<file path="config.mk">
export PLATFORM = asap7
export DESIGN_NAME = qe_mac_sequencer
export DESIGN_NICKNAME = d
export VERILOG_FILES = /design/src/rtl/qe_mac_sequencer.sv
export SDC_FILE = /design/constraint.sdc
export NUM_CORES = 1
export LEC_CHECK = 0
export BUFFER_PORTS_ARGS = -buffer_cell BUFx2_ASAP7_75t_R
export CORE_UTILIZATION = 52
export CORNER = TC
export DETAILED_ROUTE_END_ITERATION = 8
export PLACE_DENSITY = 0.92
export SLEW_MARGIN = 15
export SYNTH_ARGS = -nofsm -noshare
export SYNTH_HDL_FRONTEND = slang
export SYNTH_SLANG_ARGS = --single-unit
</file>
<file path="constraint.sdc">
# times in ps, capacitances in fF
create_clock -name clk -period 390 [get_ports clk]
set_input_delay 19.5 -clock clk [delete_from_list [all_inputs] [get_ports clk]]
set_output_delay 19.5 -clock clk [all_outputs]
set_load 1 [all_outputs]
</file>
<file path="src/rtl/qe_mac_sequencer.sv">
// qe_mac_sequencer: host-side driver that issues operand beats to the quadratic/product-sum MAC and returns its result.
// Latency: op accept at t drives mac_valid_in at t+1; result reaches host one cycle after mac_valid_out (or after the timeout).
// Backpressure: job_ready only in IDLE, op_ready only in ISSUE, result held until res_ready.
module qe_mac_sequencer #(
  parameter int TIMEOUT = 64,
  parameter int MAX_LEN = 16
) (
  input  logic        clk,
  input  logic        reset,
  input  logic        job_valid,
  output logic        job_ready,
  input  logic        job_mode,
  input  logic [4:0]  job_len,
  input  logic        op_valid,
  output logic        op_ready,
  input  logic [7:0]  op_a,
  input  logic [7:0]  op_b,
  input  logic [7:0]  op_c,
  input  logic [7:0]  op_x,
  output logic [7:0]  mac_a,
  output logic [7:0]  mac_b,
  output logic [7:0]  mac_c,
  output logic [7:0]  mac_x,
  output logic        mac_mode,
  output logic        mac_valid_in,
  output logic        mac_last_input,
  input  logic        mac_valid_out,
  input  logic [15:0] mac_result,
  output logic        res_valid,
  input  logic        res_ready,
  output logic [15:0] res_data,
  output logic        res_timeout,
  output logic        busy,
  output logic [7:0]  stray_cnt
);

  localparam int TW = (TIMEOUT > 2) ? $clog2(TIMEOUT) : 1;

  localparam logic [1:0] S_IDLE  = 2'd0;
  localparam logic [1:0] S_ISSUE = 2'd1;
  localparam logic [1:0] S_WAIT  = 2'd2;
  localparam logic [1:0] S_HOLD  = 2'd3;

  logic [1:0]    state;
  logic [4:0]    len_q;
  logic [4:0]    beat_cnt;
  logic [TW-1:0] tmo_cnt;
  logic [4:0]    eff_len;
  logic          last_beat;

  // Handshake readiness and busy follow the state register directly.
  always_comb begin
    job_ready = (state == S_IDLE);
    op_ready  = (state == S_ISSUE);
    busy      = (state != S_IDLE);
  end

  // Job length as seen by the beat counter: mode 0 is a single beat, mode 1 clamps into [1, MAX_LEN].
  always_comb begin
    eff_len = 5'd1;
    if (job_mode) begin
      if (job_len == 5'd0)
        eff_len = 5'd1;
      else if (job_len > 5'(MAX_LEN))
        eff_len = 5'(MAX_LEN);
      else
        eff_len = job_len;
    end
    last_beat = (beat_cnt == (len_q - 5'd1));
  end

  // Main sequencer: job latch, operand issue, result wait with timeout, result hold.
  always_ff @(posedge clk) begin
    if (!reset) begin
      state          <= S_IDLE;
      len_q          <= 5'd0;
      beat_cnt       <= 5'd0;
      tmo_cnt        <= '0;
      mac_a          <= 8'd0;
      mac_b          <= 8'd0;
      mac_c          <= 8'd0;
      mac_x          <= 8'd0;
      mac_mode       <= 1'b0;
      mac_valid_in   <= 1'b0;
      mac_last_input <= 1'b0;
      res_valid      <= 1'b0;
      res_data       <= 16'd0;
      res_timeout    <= 1'b0;
    end else begin
      // Beat strobes are single-cycle pulses unless re-armed below.
      mac_valid_in   <= 1'b0;
      mac_last_input <= 1'b0;
      case (state)
        S_IDLE: begin
          if (job_valid) begin
            mac_mode <= job_mode;
            len_q    <= eff_len;
            beat_cnt <= 5'd0;
            state    <= S_ISSUE;
          end
        end
        S_ISSUE: begin
          if (op_valid) begin
            mac_a        <= op_a;
            mac_x        <= op_x;
            // Product-sum only uses a/x; keep b/c quiet so the MAC sees clean zeros.
            mac_b        <= mac_mode ? 8'd0 : op_b;
            mac_c        <= mac_mode ? 8'd0 : op_c;
            mac_valid_in <= 1'b1;
            beat_cnt     <= beat_cnt + 5'd1;
            if (last_beat) begin
              mac_last_input <= 1'b1;
              tmo_cnt        <= '0;
              state          <= S_WAIT;
            end
          end
        end
        S_WAIT: begin
          // A real result in the final timeout cycle still takes priority.
          if (mac_valid_out) begin
            res_data    <= mac_result;
            res_valid   <= 1'b1;
            res_timeout <= 1'b0;
            state       <= S_HOLD;
          end else if (tmo_cnt == TW'(TIMEOUT - 1)) begin
            res_data    <= 16'hFFFF;
            res_valid   <= 1'b1;
            res_timeout <= 1'b1;
            state       <= S_HOLD;
          end else begin
            tmo_cnt <= tmo_cnt + 1'b1;
          end
        end
        default: begin
          if (res_ready) begin
            res_valid   <= 1'b0;
            res_timeout <= 1'b0;
            state       <= S_IDLE;
          end
        end
      endcase
    end
  end

  // Count MAC results that arrive when nobody is waiting for one; saturates rather than wrapping.
  always_ff @(posedge clk) begin
    if (!reset)
      stray_cnt <= 8'd0;
    else if (mac_valid_out && (state != S_WAIT) && (stray_cnt != 8'hFF))
      stray_cnt <= stray_cnt + 8'd1;
  end

endmodule

</file>
==> results.md, run 1 <==
* Core footprint at 95.0 um^2
* Dpl hpwl at about 790 um
* Total CTS buffers at 9
* Die X at 11.8 um
* All-Layer GR Usage at 10.5%
* Diode count at 0
* CTS root buffer: BUFx2
* Die height at 11.8 um
* WL M2 at 435 um
* Run status: completed
* Nets at 676
* Main combinational cell family by area after synthesis: simple AND/OR/NAND/NOR gates
* XOR/XNOR Fraction of Synth Area at 2.56%
* Rows at 36
* Vias in the first global route at ~4200
* Avg WL per Cell at 1.77 um
* GPL Wtd Cong at approximately 0.57
* Synth cell types at 32
* H-tree Lvls at 3
* Ys async rst share at 0%
* Clock Tree Buf Depth at 2
* First-pass GRT wire length at 1910 um
* Total grt overflow at 0
* Hold Crit Class: input port to flop
* IO Count at 124
* Post-route non-filler standard cell count at approximately 690
* Syn Nets at approximately 450
* Initial drt markers at 119
* Slowest cell on crit path: DFFHQNx1
* Reg2reg start: tmo_cnt[0]$_SDFFE_PN0P_
* Post-Syn Instances at around 400
* Simple logic cell fraction of the synthesized area at 20.8%
* Hold Crit Depth at 2
* Compound-Gate Fraction of Synth Area at 20.4%
* Setup CP Type: flop to flop
* Clock-pin slew on the worst setup and hold paths at between 40 and 50 ps
* Vias/cell at 6.34
* Via count at 4397
* Post CTS Setup Buffer Count at 0
* Maximum capacitance violations at 0
* Leak at 0.0667 uW
* Wirelength, routed at 1230 um
* # setup viols final at 0
* Worst-margin pin slew at 187 ps
* DR WL M3 at 607 um
* Sequential area share after synthesis at between 40% and 50%
* R2r endpoint: res_data[3]$_SDFFE_PN0P_
* Mapped Area at 50.2 um^2
* Clock Sinks at 79
* Synth-to-layout area growth at 38.7%
* Synth Flop Type: DFFHQNx1
* Largest net degree at the start of global routing at between 50 and 60
* Initial Util at 52.8%
* RSZ-0062 raised after global routing: false
* Crit end category: flop
* Total negative slack at 0 ps
* CP max stage delay at 76 ps
* Worst-Skew Late Latency at 67 ps
* DIE AREA at around 140 um^2
* Power Density at approximately 7000 nW/um^2
* Final Critical Period at around 320 ps
* Clock Skew at around 6.7 ps
* WP data arrival at between 300 and 400 ps
* Share of cells above drive strength 1 at 55.6%
* Reg2reg path depth at 5
* Final Hold Violating Endpoints at 0
* Slew Limit Headroom at 41.5%
* CTS tree: built
* Average size of a mapped cell at ~0.13 um^2
* Placed cell count at roughly 570
* R2R setup slack at 67 ps
* Crit path max fanout at 17
* M4 routed WL at 128 um
* Worst Hold End: len_q[0]$_SDFFE_PN0P_
* Port Buffers at 123
* Critical-path cell list: OR4x1 > NOR3x1 > OAI21x1 > NAND2x1 > OA211x2
* Yosys reg bits at just under 80
* Worst path required time at 443 ps
* Post-route ant nets at 0
* Hold wc startpoint: reset
* Post-route DRC at 0
* Startpoint types: flop
* F_max at 3.09 GHz
* Adder-cell share of the synthesized area at 0%
* Initial DRT Pass Iterations at 3
* Period utilization at 82.9%
* Number of synthesis warnings at 1
* Peak VDD IR at 0.00249 V
* Final Slew Violations at 0
## worst max-delay path: cells and delay by family (launching register included)
kind | cells | cell delay, ps
simple gates | 3 | 125
compound gates | 2 | 103
flops | 1 | 76
## stage by stage
step	power, uW	setup WS, ps	hold WS [ps]	util [%]	cell area [um^2]
2_1_floorplan	310	104	26.5	-	50.2
3_3_place_gp	330	84.0	43.0	63.1	59.9
3_5_place_dp	332	78.8	43.6	63.1	59.9
4_1_cts	493	73.3	0.129	72.0	68.4
5_1_grt	510	60.3	0.559	73.2	69.5
6_report	497	66.6	4.85	73.2	69.5
## cell type report
cell class	count	area [um^2]
repair buffers	234	17.1
fillers	440	25.5
multi-input cells	210	22.0
clock buffers	14	1.55
well taps	72	2.10
clock inverters	2	0.204
flip-flops and latches	79	23.0
inverters	82	3.60
## synth_stat cells (2+ instances only)
master | instances | area share (%)
AND2x2 | 13 | 2.3
AND3x1 | 15 | 2.6
AND4x1 | 2 | 0.41
AND4x2 | 2 | 0.47
AO21x1 | 11 | 1.9
AO32x1 | 18 | 4.2
BUFx2 | 17 | 2.5
BUFx3 | 2 | 0.35
DFFHQNx1 | 79 | 46
INVx1 | 81 | 7.1
NAND2x1 | 25 | 4.4
NOR2x1 | 8 | 1.4
NOR3x1 | 4 | 1.3
OA211x2 | 41 | 9.5
OA21x2 | 10 | 2.0
OAI21x1 | 7 | 1.6
OR2x2 | 17 | 3.0
OR3x1 | 14 | 2.4
OR4x1 | 5 | 1.0
OR5x1 | 2 | 0.47
XNOR2x2 | 4 | 1.3
XOR2x2 | 4 | 1.3
## sequential cells by signal, indices dropped and copies added (netlist names)
register and flops:
mac_valid_in 1, mac_mode 1, res_valid 1, tmo_cnt 6
mac_c 8, len_q 5, beat_cnt 5, mac_x 8
mac_last_input 1, mac_a 8, res_timeout 1, res_data 16
stray_cnt 8, state 2, mac_b 8
## where the power goes
group / leakage (uW) / switching, uW / internal (uW)
Sequential: 0.0175 / 5.71 / 250
Combinational: 0.0471 / 35.9 / 47.4
Clock: 0.00217 / 85.5 / 71.7
## logic make-up after synthesis
group | count (synthesis)
DFF | 79
xor gates and xnor gates | 8
buffers and inverters | 102
and+or+nand+nor | 111
AOI/OAI and AO/OA | 91
## how the worst max path moves through the flow
stage	startpoint	endpoint	slack (ps)	cells past startpoint
detailed placement	state[0]$_SDFFE_PN0P_	tmo_cnt[1]$_SDFFE_PN0P_	79	6
CTS	state[0]$_SDFFE_PN0P_	mac_c[6]$_SDFFE_PN0P_	73	5
global placement	state[0]$_SDFFE_PN0P_	tmo_cnt[1]$_SDFFE_PN0P_	84	6
finish	tmo_cnt[0]$_SDFFE_PN0P_	res_data[3]$_SDFFE_PN0P_	67	5
global route	state[0]$_SDFFE_PN0P_	mac_c[2]$_SDFFE_PN0P_	60	5
floorplan	len_q[1]$_SDFFE_PN0P_	tmo_cnt[0]$_SDFFE_PN0P_	104	7
## cell usage in the layout, fill, tap and decap left out, drive strengths merged, types with 4 or more instances in the layout
cell,count
AO32,18
AND4,4
OA211,41
DFFHQN,79
NOR3,4
NAND2,25
OAI21,7
OR4,6
XNOR2,4
NOR2,8
OR2,17
OR3,14
AO21,11
AND2,14
XOR2,4
BUF,248
OA21,10
INV,84
AND3,16
## what timing repair did
item	4_1_cts	5_1_grt
hold endpoints to repair	45	16
hold buffers	92	16
gates resized for setup	0	0
## routing by layer
metal / up-vias / global-route usage, % / part of all wire, %
M1: 1758 / - / -
M2: 2286 / 22.3 / 35
M3: 281 / 21.7 / 49
M4: 72 / 3.69 / 10
M5: 0 / 3.73 / 4.6
M6: 0 / 0 / 0
M7: - / 0 / 0
(Power assumes the default switching activity.)
==> run 2: changes to the inputs <==
--- a/config.mk
+++ b/config.mk
@@ -5,8 +5,9 @@
 export SDC_FILE = /design/constraint.sdc
 export NUM_CORES = 1
 export LEC_CHECK = 0
+export ABC_AREA = 1
 export BUFFER_PORTS_ARGS = -buffer_cell BUFx2_ASAP7_75t_R
-export CORE_UTILIZATION = 52
+export CORE_UTILIZATION = 53
 export CORNER = TC
 export DETAILED_ROUTE_END_ITERATION = 8
 export PLACE_DENSITY = 0.92
==> constraint.sdc (replaced) <==
# times in ps, capacitances in fF
create_clock -name clk -period 337 [get_ports clk]
set_input_delay 16.85 -clock clk [delete_from_list [all_inputs] [get_ports clk]]
set_output_delay 16.85 -clock clk [all_outputs]
set_load 1 [all_outputs]
==> run 2 against run 1 <==
Against the previous run: non-clock buffer count increased by 32; wire length increased by 15%; clock power increased by 22%; flip-flop and latch count unchanged; register-to-register slack got worse by 36 ps; cell count increased by 13%; power increased by 55%; clock-buffer cell count unchanged; sequential power increased by 33%; hold slack improved by 0.16 ps; critical path type unchanged; largest cell class is now multi-input combinational cells; largest power group unchanged; highest routed layer unchanged.
==> results.md, run 2 <==
* Run status: completed (unchanged)
* Synth top cells by count: 113 x INVx1, 79 x DFFHQNx1, 36 x AOI21x1 (was 81 x INVx1, 79 x DFFHQNx1, 41 x OA211x2)
* CTS tree: built (unchanged)
* M3 GRT Util at 27.2% (was 21.7%)
* # setup viols final at 0 (unchanged)
* Slowest cell on crit path: DFFHQNx1 (unchanged)
* Initial Util at 54.8% (was 52.8%)
* Peak VDD IR at 0.00422 V (was 0.00249 V)
* Initial drt markers at 93 (was 119)
* Worst Setup EP: stray_cnt[1]$_SDFFE_PN0P_ (was res_data[3]$_SDFFE_PN0P_)
* Crit path max fanout at 9 (was 17)
* Core footprint at 102 um^2 (was 95.0 um^2)
* Syn Nets at 505 (was 451)
* Commonest non-fill, non-tap cell in the layout: BUFx2 (unchanged)
* GPL Wtd Cong at 0.541 (was 0.571)
* Max reg flops at 16 (unchanged)
* Clock Skew at 7.81 ps (was 6.71 ps)
* WL M2 at 424 um (was 435 um)
* Setup CP Type: flop to flop (unchanged)
* Crit end category: flop (unchanged)
* First-pass GRT wire length at 2240 um (was 1910 um)
* Diode count at 0 (unchanged)
* Reg2reg path depth at 7 (was 5)
* Slew Limit Headroom at 65.0% (was 41.5%)
* Largest net degree at the start of global routing at 35 (was 57)
* Largest reg by FF count: res_data (unchanged)
* Average size of a mapped cell at 0.126 um^2 (was 0.128 um^2)
* Most used cell along the critical path: NOR2x2
* Worst-margin pin slew at 112 ps (was 187 ps)
* M4 routed WL at 117 um (was 128 um)
* Levels on crit path at 7 (was 5)
* Clock Sinks at 79 (unchanged)
* Yosys reg bits at 79 (unchanged)
* Leak at 0.0707 uW (was 0.0667 uW)
* All-Layer GR Usage at 11.5% (was 10.5%)
* Port Buffers at 123 (unchanged)
* Hold Crit Class: input port to flop (unchanged)
* Area leader, netlist: DFFHQNx1 (unchanged)
* F_max at 3.27 GHz (was 3.09 GHz)
* Final Critical Period at 306 ps (was 323 ps)
* Mapped Area at 55.9 um^2 (was 50.2 um^2)
* Wirelength, routed at 1420 um (was 1230 um)
* Period utilization at 90.8% (was 82.9%)
* Maximum capacitance violations at 0 (unchanged)
* Synth top area share at 41.2% (was 45.9%)
* Rows at 37 (was 36)
* Cts repair resizes at 0 (unchanged)
* Post-Syn Instances at 445 (was 391)
* Top cell family by delay on the critical path: flip-flops (was simple AND/OR/NAND/NOR gates)
* Most frequent cells in the layout: 273 x BUFx2, 113 x INVx1, 79 x DFFHQNx1, 36 x AOI21x1, 25 x AO21x1 (was 241 x BUFx2, 81 x INVx1, 79 x DFFHQNx1, 41 x OA211x2, 25 x NAND2x1)
* Buf+Inv Stages, Crit Path at 2 (was 0)
* GRT M2 Usage at 21.2% (was 22.3%)
* Vias in the first global route at 4850 (was 4205)
* DIE AREA at 150 um^2 (was 140 um^2)
* Avg WL per Cell at 1.81 um (was 1.77 um)
* Vias/cell at 6.23 (was 6.34)
* R2R setup slack at 31 ps (was 67 ps)
* Total grt overflow at 0 (unchanged)
* Dpl hpwl at 857 um (was 787 um)
* Reg2reg start: state[1]$_SDFFE_PN0P_ (was tmo_cnt[0]$_SDFFE_PN0P_)
* Synth cell types at 37 (was 32)
* WP data arrival at 362 ps (was 376 ps)
* R2r endpoint: stray_cnt[1]$_SDFFE_PN0P_ (was res_data[3]$_SDFFE_PN0P_)
* Nets at 764 (was 676)
* H-tree Lvls at 3 (unchanged)
* IO Count at 124 (unchanged)
* Sequential area share after synthesis at 41.2% (was 45.9%)
* Total negative slack at 0 ps (unchanged)
* Ys async rst share at 0% (unchanged)
* Total CTS buffers at 9 (unchanged)
* Power Density at 9890 nW/um^2 (was 7140 nW/um^2)
* CP max stage delay at 101 ps (was 76 ps)
* Startpoint types: flop (unchanged)
* Via count at 4881 (was 4397)
* Critical-path cell list: NOR2x2 > NOR2x1 > INVx1 > AOI21x1 > INVx3 > OA21x2 > NOR2x2 (was OR4x1 > NOR3x1 > OAI21x1 > NAND2x1 > OA211x2)
* Initial DRT Pass Iterations at 4 (was 3)
* Most numerous cell in the Yosys netlist: INVx1 (unchanged)
* Final Slew Violations at 0 (unchanged)
* Number of synthesis warnings at 1 (unchanged)
* Synth-to-layout area growth at 38.9% (was 38.7%)
* DR WL M3 at 802 um (was 607 um)
* CTS root buffer: BUFx2 (unchanged)
* Post-route ant nets at 0 (unchanged)
* Clock-pin slew on the worst setup and hold paths at 42 ps (about the same)
* Critical Path Start: state[1]$_SDFFE_PN0P_ (was tmo_cnt[0]$_SDFFE_PN0P_)
* Synth Flop Type: DFFHQNx1 (unchanged)
* Top post-synthesis cells by area: DFFHQNx1 41%, INVx1 8.8%, AOI21x1 7.5% (was DFFHQNx1 46%, OA211x2 9.5%, INVx1 7.1%)
* Busiest grt layer: M3 (was M2)
* Post CTS Setup Buffer Count at 0 (unchanged)
* Die X at 12.3 um (was 11.8 um)
* Share of cells above drive strength 1 at 47.4% (was 55.6%)
* Pwr Total at 768 uW (was 497 uW)
* Die height at 12.3 um (was 11.8 um)
* Worst-Skew Late Latency at 68 ps (was 67 ps)
* M4 Resource Use GR at 3.11% (was 3.69%)
* RSZ-0062 raised after global routing: false (unchanged)
* Worst path required time at 393 ps (was 443 ps)
* Final Hold Violating Endpoints at 0 (unchanged)
* Post-route DRC at 0 (unchanged)
* Clock Tree Buf Depth at 2 (unchanged)
## run 2: power breakdown
group / switching, uW / internal (uW) / total, uW
Sequential: 23.7 / 317 / 340
Combinational: 128 / 107 / 235
Clock: 100 / 92.4 / 192
Total: 252 / 516 / 768
## run 2: worst min-delay path by stage
stage          startpoint                  endpoint  depth (start not counted)
6_report         op_valid  beat_cnt[4]$_SDFFE_PN0P_                          4
5_1_grt           op_b[0]     mac_b[0]$_SDFFE_PN0P_                          4
4_1_cts        job_len[4]     len_q[1]$_SDFFE_PN0P_                          4
3_5_place_dp      op_x[0]     mac_x[0]$_SDFFE_PN0P_                          2
3_3_place_gp      op_x[2]     mac_x[2]$_SDFFE_PN0P_                          2
2_1_floorplan     op_a[0]     mac_a[0]$_SDFFE_PN0P_                          1
## run 2: worst reg2reg max path, stage delays in order, from the launching register on
cell and delay (ps):
DFFHQNx1 101, NOR2x2 40, NOR2x1 28, INVx1 19
AOI21x1 47, INVx3 19, OA21x2 31, NOR2x2 10
## run 2: cell families (layout without fill, tap and decap cells)
logic type | count (synthesis) | after routing | synth area share, %
buf+inv | 141 | 405 | 13.5
compound gates | 127 | 127 | 25.6
simple gates | 91 | 91 | 17.7
flops | 79 | 79 | 41.2
xor+xnor | 7 | 7 | 2.04
## run 2: area by class of cell
cell class	count	area [um^2]
fillers	431	24.3
well taps	74	2.16
multi-input cells	225	25.3
repair buffers	266	19.4
clock inverters	2	0.190
inverters	123	5.80
flip-flops and latches	79	23.0
clock buffers	14	1.69
## run 2: metrics by stage
step	worst slack, ps	util (%)	instances	cell area (um^2)	hold slack [ps]
finish	31.0	76.1	783	77.6	5.00
global route	18.7	76.1	783	77.6	0.128
detailed placement	36.9	64.3	627	65.5	42.4
global placement	46.1	64.3	627	65.5	42.4
CTS	33.0	75.3	772	76.8	-7.34
floorplan	60.5	-	445	55.9	25.6
## run 2: what timing repair did
action / 4_1_cts / 5_1_grt
hold endpoints to repair: 62 / 13
hold buffers: 129 / 11
endpoints found under the setup margin: 0 / 0
## run 2: layer usage
metal  share of wire, %  up-vias
M1                    -     1937
M2                   30     2541
M3                   57      308
M4                  8.3       95
M5                  5.2        0
M6                    0        0
M7                    0        -
==> run 3: changes to the inputs <==
--- a/config.mk
+++ b/config.mk
@@ -11,6 +11,7 @@
 export CORNER = TC
 export DETAILED_ROUTE_END_ITERATION = 8
 export PLACE_DENSITY = 0.92
+export REMOVE_ABC_BUFFERS = 1
 export SLEW_MARGIN = 15
 export SYNTH_ARGS = -nofsm -noshare
 export SYNTH_HDL_FRONTEND = slang
==> run 3 against run 2 <==
Against the previous run: power shrank 0.86%; critical path depth grew 1; critical path type unchanged; cell area down 0.11%.
==> results.md, run 3 (same netlist as run 2, synthesis figures left out) <==
* DIE AREA at 150 um^2 (unchanged)
* Initial DRT Pass Iterations at 4 (unchanged)
* Clock Sinks at 79 (unchanged)
* Combinational cell fraction of total power at 30.9% (was 30.6%)
* M4 Resource Use GR at 3.16% (was 3.11%)
* Initial drt markers at 95 (was 93)
* WP data arrival at 359 ps (was 362 ps)
* Busiest grt layer: M3 (unchanged)
* Commonest non-fill, non-tap cell in the layout: BUFx2 (unchanged)
* Reg2reg start: state[0]$_SDFFE_PN0P_ (was state[1]$_SDFFE_PN0P_)
* Total negative slack at 0 ps (unchanged)
* Nets at 763 (was 764)
* Initial Util at 54.8% (unchanged)
* Leak at 0.0706 uW (was 0.0707 uW)
* Clock Skew at 5.61 ps (was 7.81 ps)
* GPL Wtd Cong at 0.544 (was 0.541)
* Via count at 4804 (was 4881)
* Vias in the first global route at 4721 (was 4850)
* M3 GRT Util at 23.5% (was 27.2%)
* Hold Crit Class: input port to flop (unchanged)
* Post CTS Setup Buffer Count at 0 (unchanged)
* Peak VDD IR at 0.00562 V (was 0.00422 V)
* RSZ-0062 raised after global routing: false (unchanged)
* IO Count at 124 (unchanged)
* Hold Crit Depth at 4 (unchanged)
* Core footprint at 102 um^2 (unchanged)
* Largest net degree at the start of global routing at 35 (unchanged)
* Startpoint types: flop (unchanged)
* Final Critical Period at 304 ps (was 306 ps)
* Worst-margin pin slew at 117 ps (was 112 ps)
* R2R setup slack at 33 ps (was 31 ps)
* Total grt overflow at 0 (unchanged)
* Post-route DRC at 0 (unchanged)
* Sw Ratio at 33.7% (was 32.8%)
* CTS root buffer: BUFx2 (unchanged)
* Final Hold Violating Endpoints at 0 (unchanged)
* Share of cells above drive strength 1 at 47.3% (was 47.4%)
* Avg WL per Cell at 1.75 um (was 1.81 um)
* Synth-to-layout area growth at 38.8% (was 38.9%)
* # setup viols final at 0 (unchanged)
* Fillcell total at 440 (was 431)
* Die height at 12.3 um (unchanged)
* Crit path max fanout at 9 (unchanged)
* Clk network pwr share at 24.4% (was 25.1%)
* Setup CP Type: flop to flop (unchanged)
* Die X at 12.3 um (unchanged)
* Cts repair resizes at 0 (unchanged)
* All-Layer GR Usage at 10.9% (was 11.5%)
* Worst path required time at 392 ps (was 393 ps)
* Clock-pin slew on the worst setup and hold paths at 41 ps (was 42 ps)
* Period utilization at 90.4% (was 90.8%)
* Crit end category: flop (unchanged)
* Clock Tree Buf Depth at 2 (unchanged)
* Worst Hold End: mac_b[5]$_SDFFE_PN0P_ (was beat_cnt[4]$_SDFFE_PN0P_)
* Post-route ant nets at 0 (unchanged)
* F_max at 3.28 GHz (was 3.27 GHz)
* Rows at 37 (unchanged)
* Most frequent cells in the layout: 271 x BUFx2, 113 x INVx1, 79 x DFFHQNx1, 36 x AOI21x1, 25 x AO21x1 (was 273 x BUFx2, 113 x INVx1, 79 x DFFHQNx1, 36 x AOI21x1, 25 x AO21x1)
* Slew Limit Headroom at 63.5% (was 65.0%)
* Max reg flops at 16 (unchanged)
* Fin area at 77.5 um^2 (was 77.6 um^2)
* Maximum capacitance violations at 0 (unchanged)
* GRT M2 Usage at 22.4% (was 21.2%)
* Run status: completed (unchanged)
* Reg2reg path depth at 8 (was 7)
* Largest reg by FF count: res_data (unchanged)
* Dpl hpwl at 857 um (about the same)
* Worst-Skew Late Latency at 66 ps (was 68 ps)
* Hold_buf cts at 129 (unchanged)
* DP Area at 65.6 um^2 (was 65.5 um^2)
* R2r endpoint: stray_cnt[1]$_SDFFE_PN0P_ (unchanged)
* Power Density at 9820 nW/um^2 (was 9890 nW/um^2)
* Sw power at 256 uW (was 252 uW)
* Int Pwr at 505 uW (was 516 uW)
* First-pass GRT wire length at 2150 um (was 2240 um)
* Total CTS buffers at 9 (unchanged)
* Final Slew Violations at 0 (unchanged)
* Vias/cell at 6.14 (was 6.23)
* Diode count at 0 (unchanged)
* Hold wc startpoint: op_b[5] (was op_valid)
* H-tree Lvls at 3 (unchanged)
* Port Buffers at 123 (unchanged)
* CTS tree: built (unchanged)
* Share of total power in sequential cells at 44.7% (was 44.3%)
* Wirelength, routed at 1370 um (was 1420 um)
run 3: changes by cell type in the layout (fill, tap and decap cells not counted):
cell / before / now
INVx5: 0 / 2
BUFx3: 3 / 2
BUFx6f: 0 / 1
BUFx10: 2 / 1
BUFx2: 273 / 271
run 3: worst max-delay path by stage:
stage | startpoint | endpoint | slack [ps] | cells past startpoint
2_1_floorplan | len_q[1]$_SDFFE_PN0P_ | state[0]$_SDFFE_PN0P_ | 59 | 7
3_3_place_gp | len_q[1]$_SDFFE_PN0P_ | state[0]$_SDFFE_PN0P_ | 46 | 7
3_5_place_dp | state[1]$_SDFFE_PN0P_ | stray_cnt[1]$_SDFFE_PN0P_ | 38 | 7
4_1_cts | state[0]$_SDFFE_PN0P_ | stray_cnt[1]$_SDFFE_PN0P_ | 35 | 8
5_1_grt | len_q[1]$_SDFFE_PN0P_ | state[0]$_SDFFE_PN0P_ | 21 | 7
6_report | state[0]$_SDFFE_PN0P_ | stray_cnt[1]$_SDFFE_PN0P_ | 33 | 8
run 3: per-layer routing:
metal / wire [um] / part of all wire [%] / vias up
M7: 0 / 0 / -
M6: 0 / 0 / 0
M5: 75 / 5.5 / 0
M4: 144 / 11 / 84
M3: 699 / 51 / 342
M2: 451 / 33 / 2442
M1: - / - / 1936
run 3: final cells by class:
| cell class | instances | area, um^2 | area share [%] |
|---|---|---|---|
| Sequential cell | 79 | 23.0 | 29.7 |
| Clock inverter | 4 | 0.394 | 0.508 |
| Multi-Input combinational cell | 225 | 25.3 | 32.6 |
| Inverter | 123 | 5.80 | 7.49 |
| Timing Repair Buffer | 265 | 19.4 | 25.1 |
| Clock buffer | 12 | 1.41 | 1.82 |
| Tap cell | 74 | 2.16 | 2.78 |
run 3: worst max-delay path: stages, from the launching register on:
cell and delay, ps:
DFFHQNx1 90, INVx4 27, NOR2x2 22, NOR2x1 28, INVx1 18, AOI21x1 45
INVx3 19, OA21x2 30, NOR2x2 9
run 3: per-stage QoR:
| step | utilization [%] | total power (uW) | hold slack, ps | cells | setup slack [ps] |
|---|---|---|---|---|---|
| floorplan | - | 496 | 17.3 | 427 | 59.0 |
| CTS | 75.3 | 756 | -6.99 | 772 | 34.7 |
| finish | 76.0 | 761 | 4.94 | 782 | 32.5 |
| detailed placement | 64.3 | 553 | 42.3 | 627 | 38.4 |
| global route | 76.0 | 784 | -0.276 | 782 | 20.6 |
| global placement | 64.3 | 549 | 42.0 | 627 | 46.4 |
run 3: power groups by stage:
stage | clock network [uW] | registers, uW | logic [uW]
3_5_place_dp | 0 | 353 | 200
5_1_grt | 196 | 342 | 246
2_1_floorplan | 0 | 350 | 145
3_3_place_gp | 0 | 352 | 197
4_1_cts | 187 | 340 | 229
6_report | 186 | 340 | 235
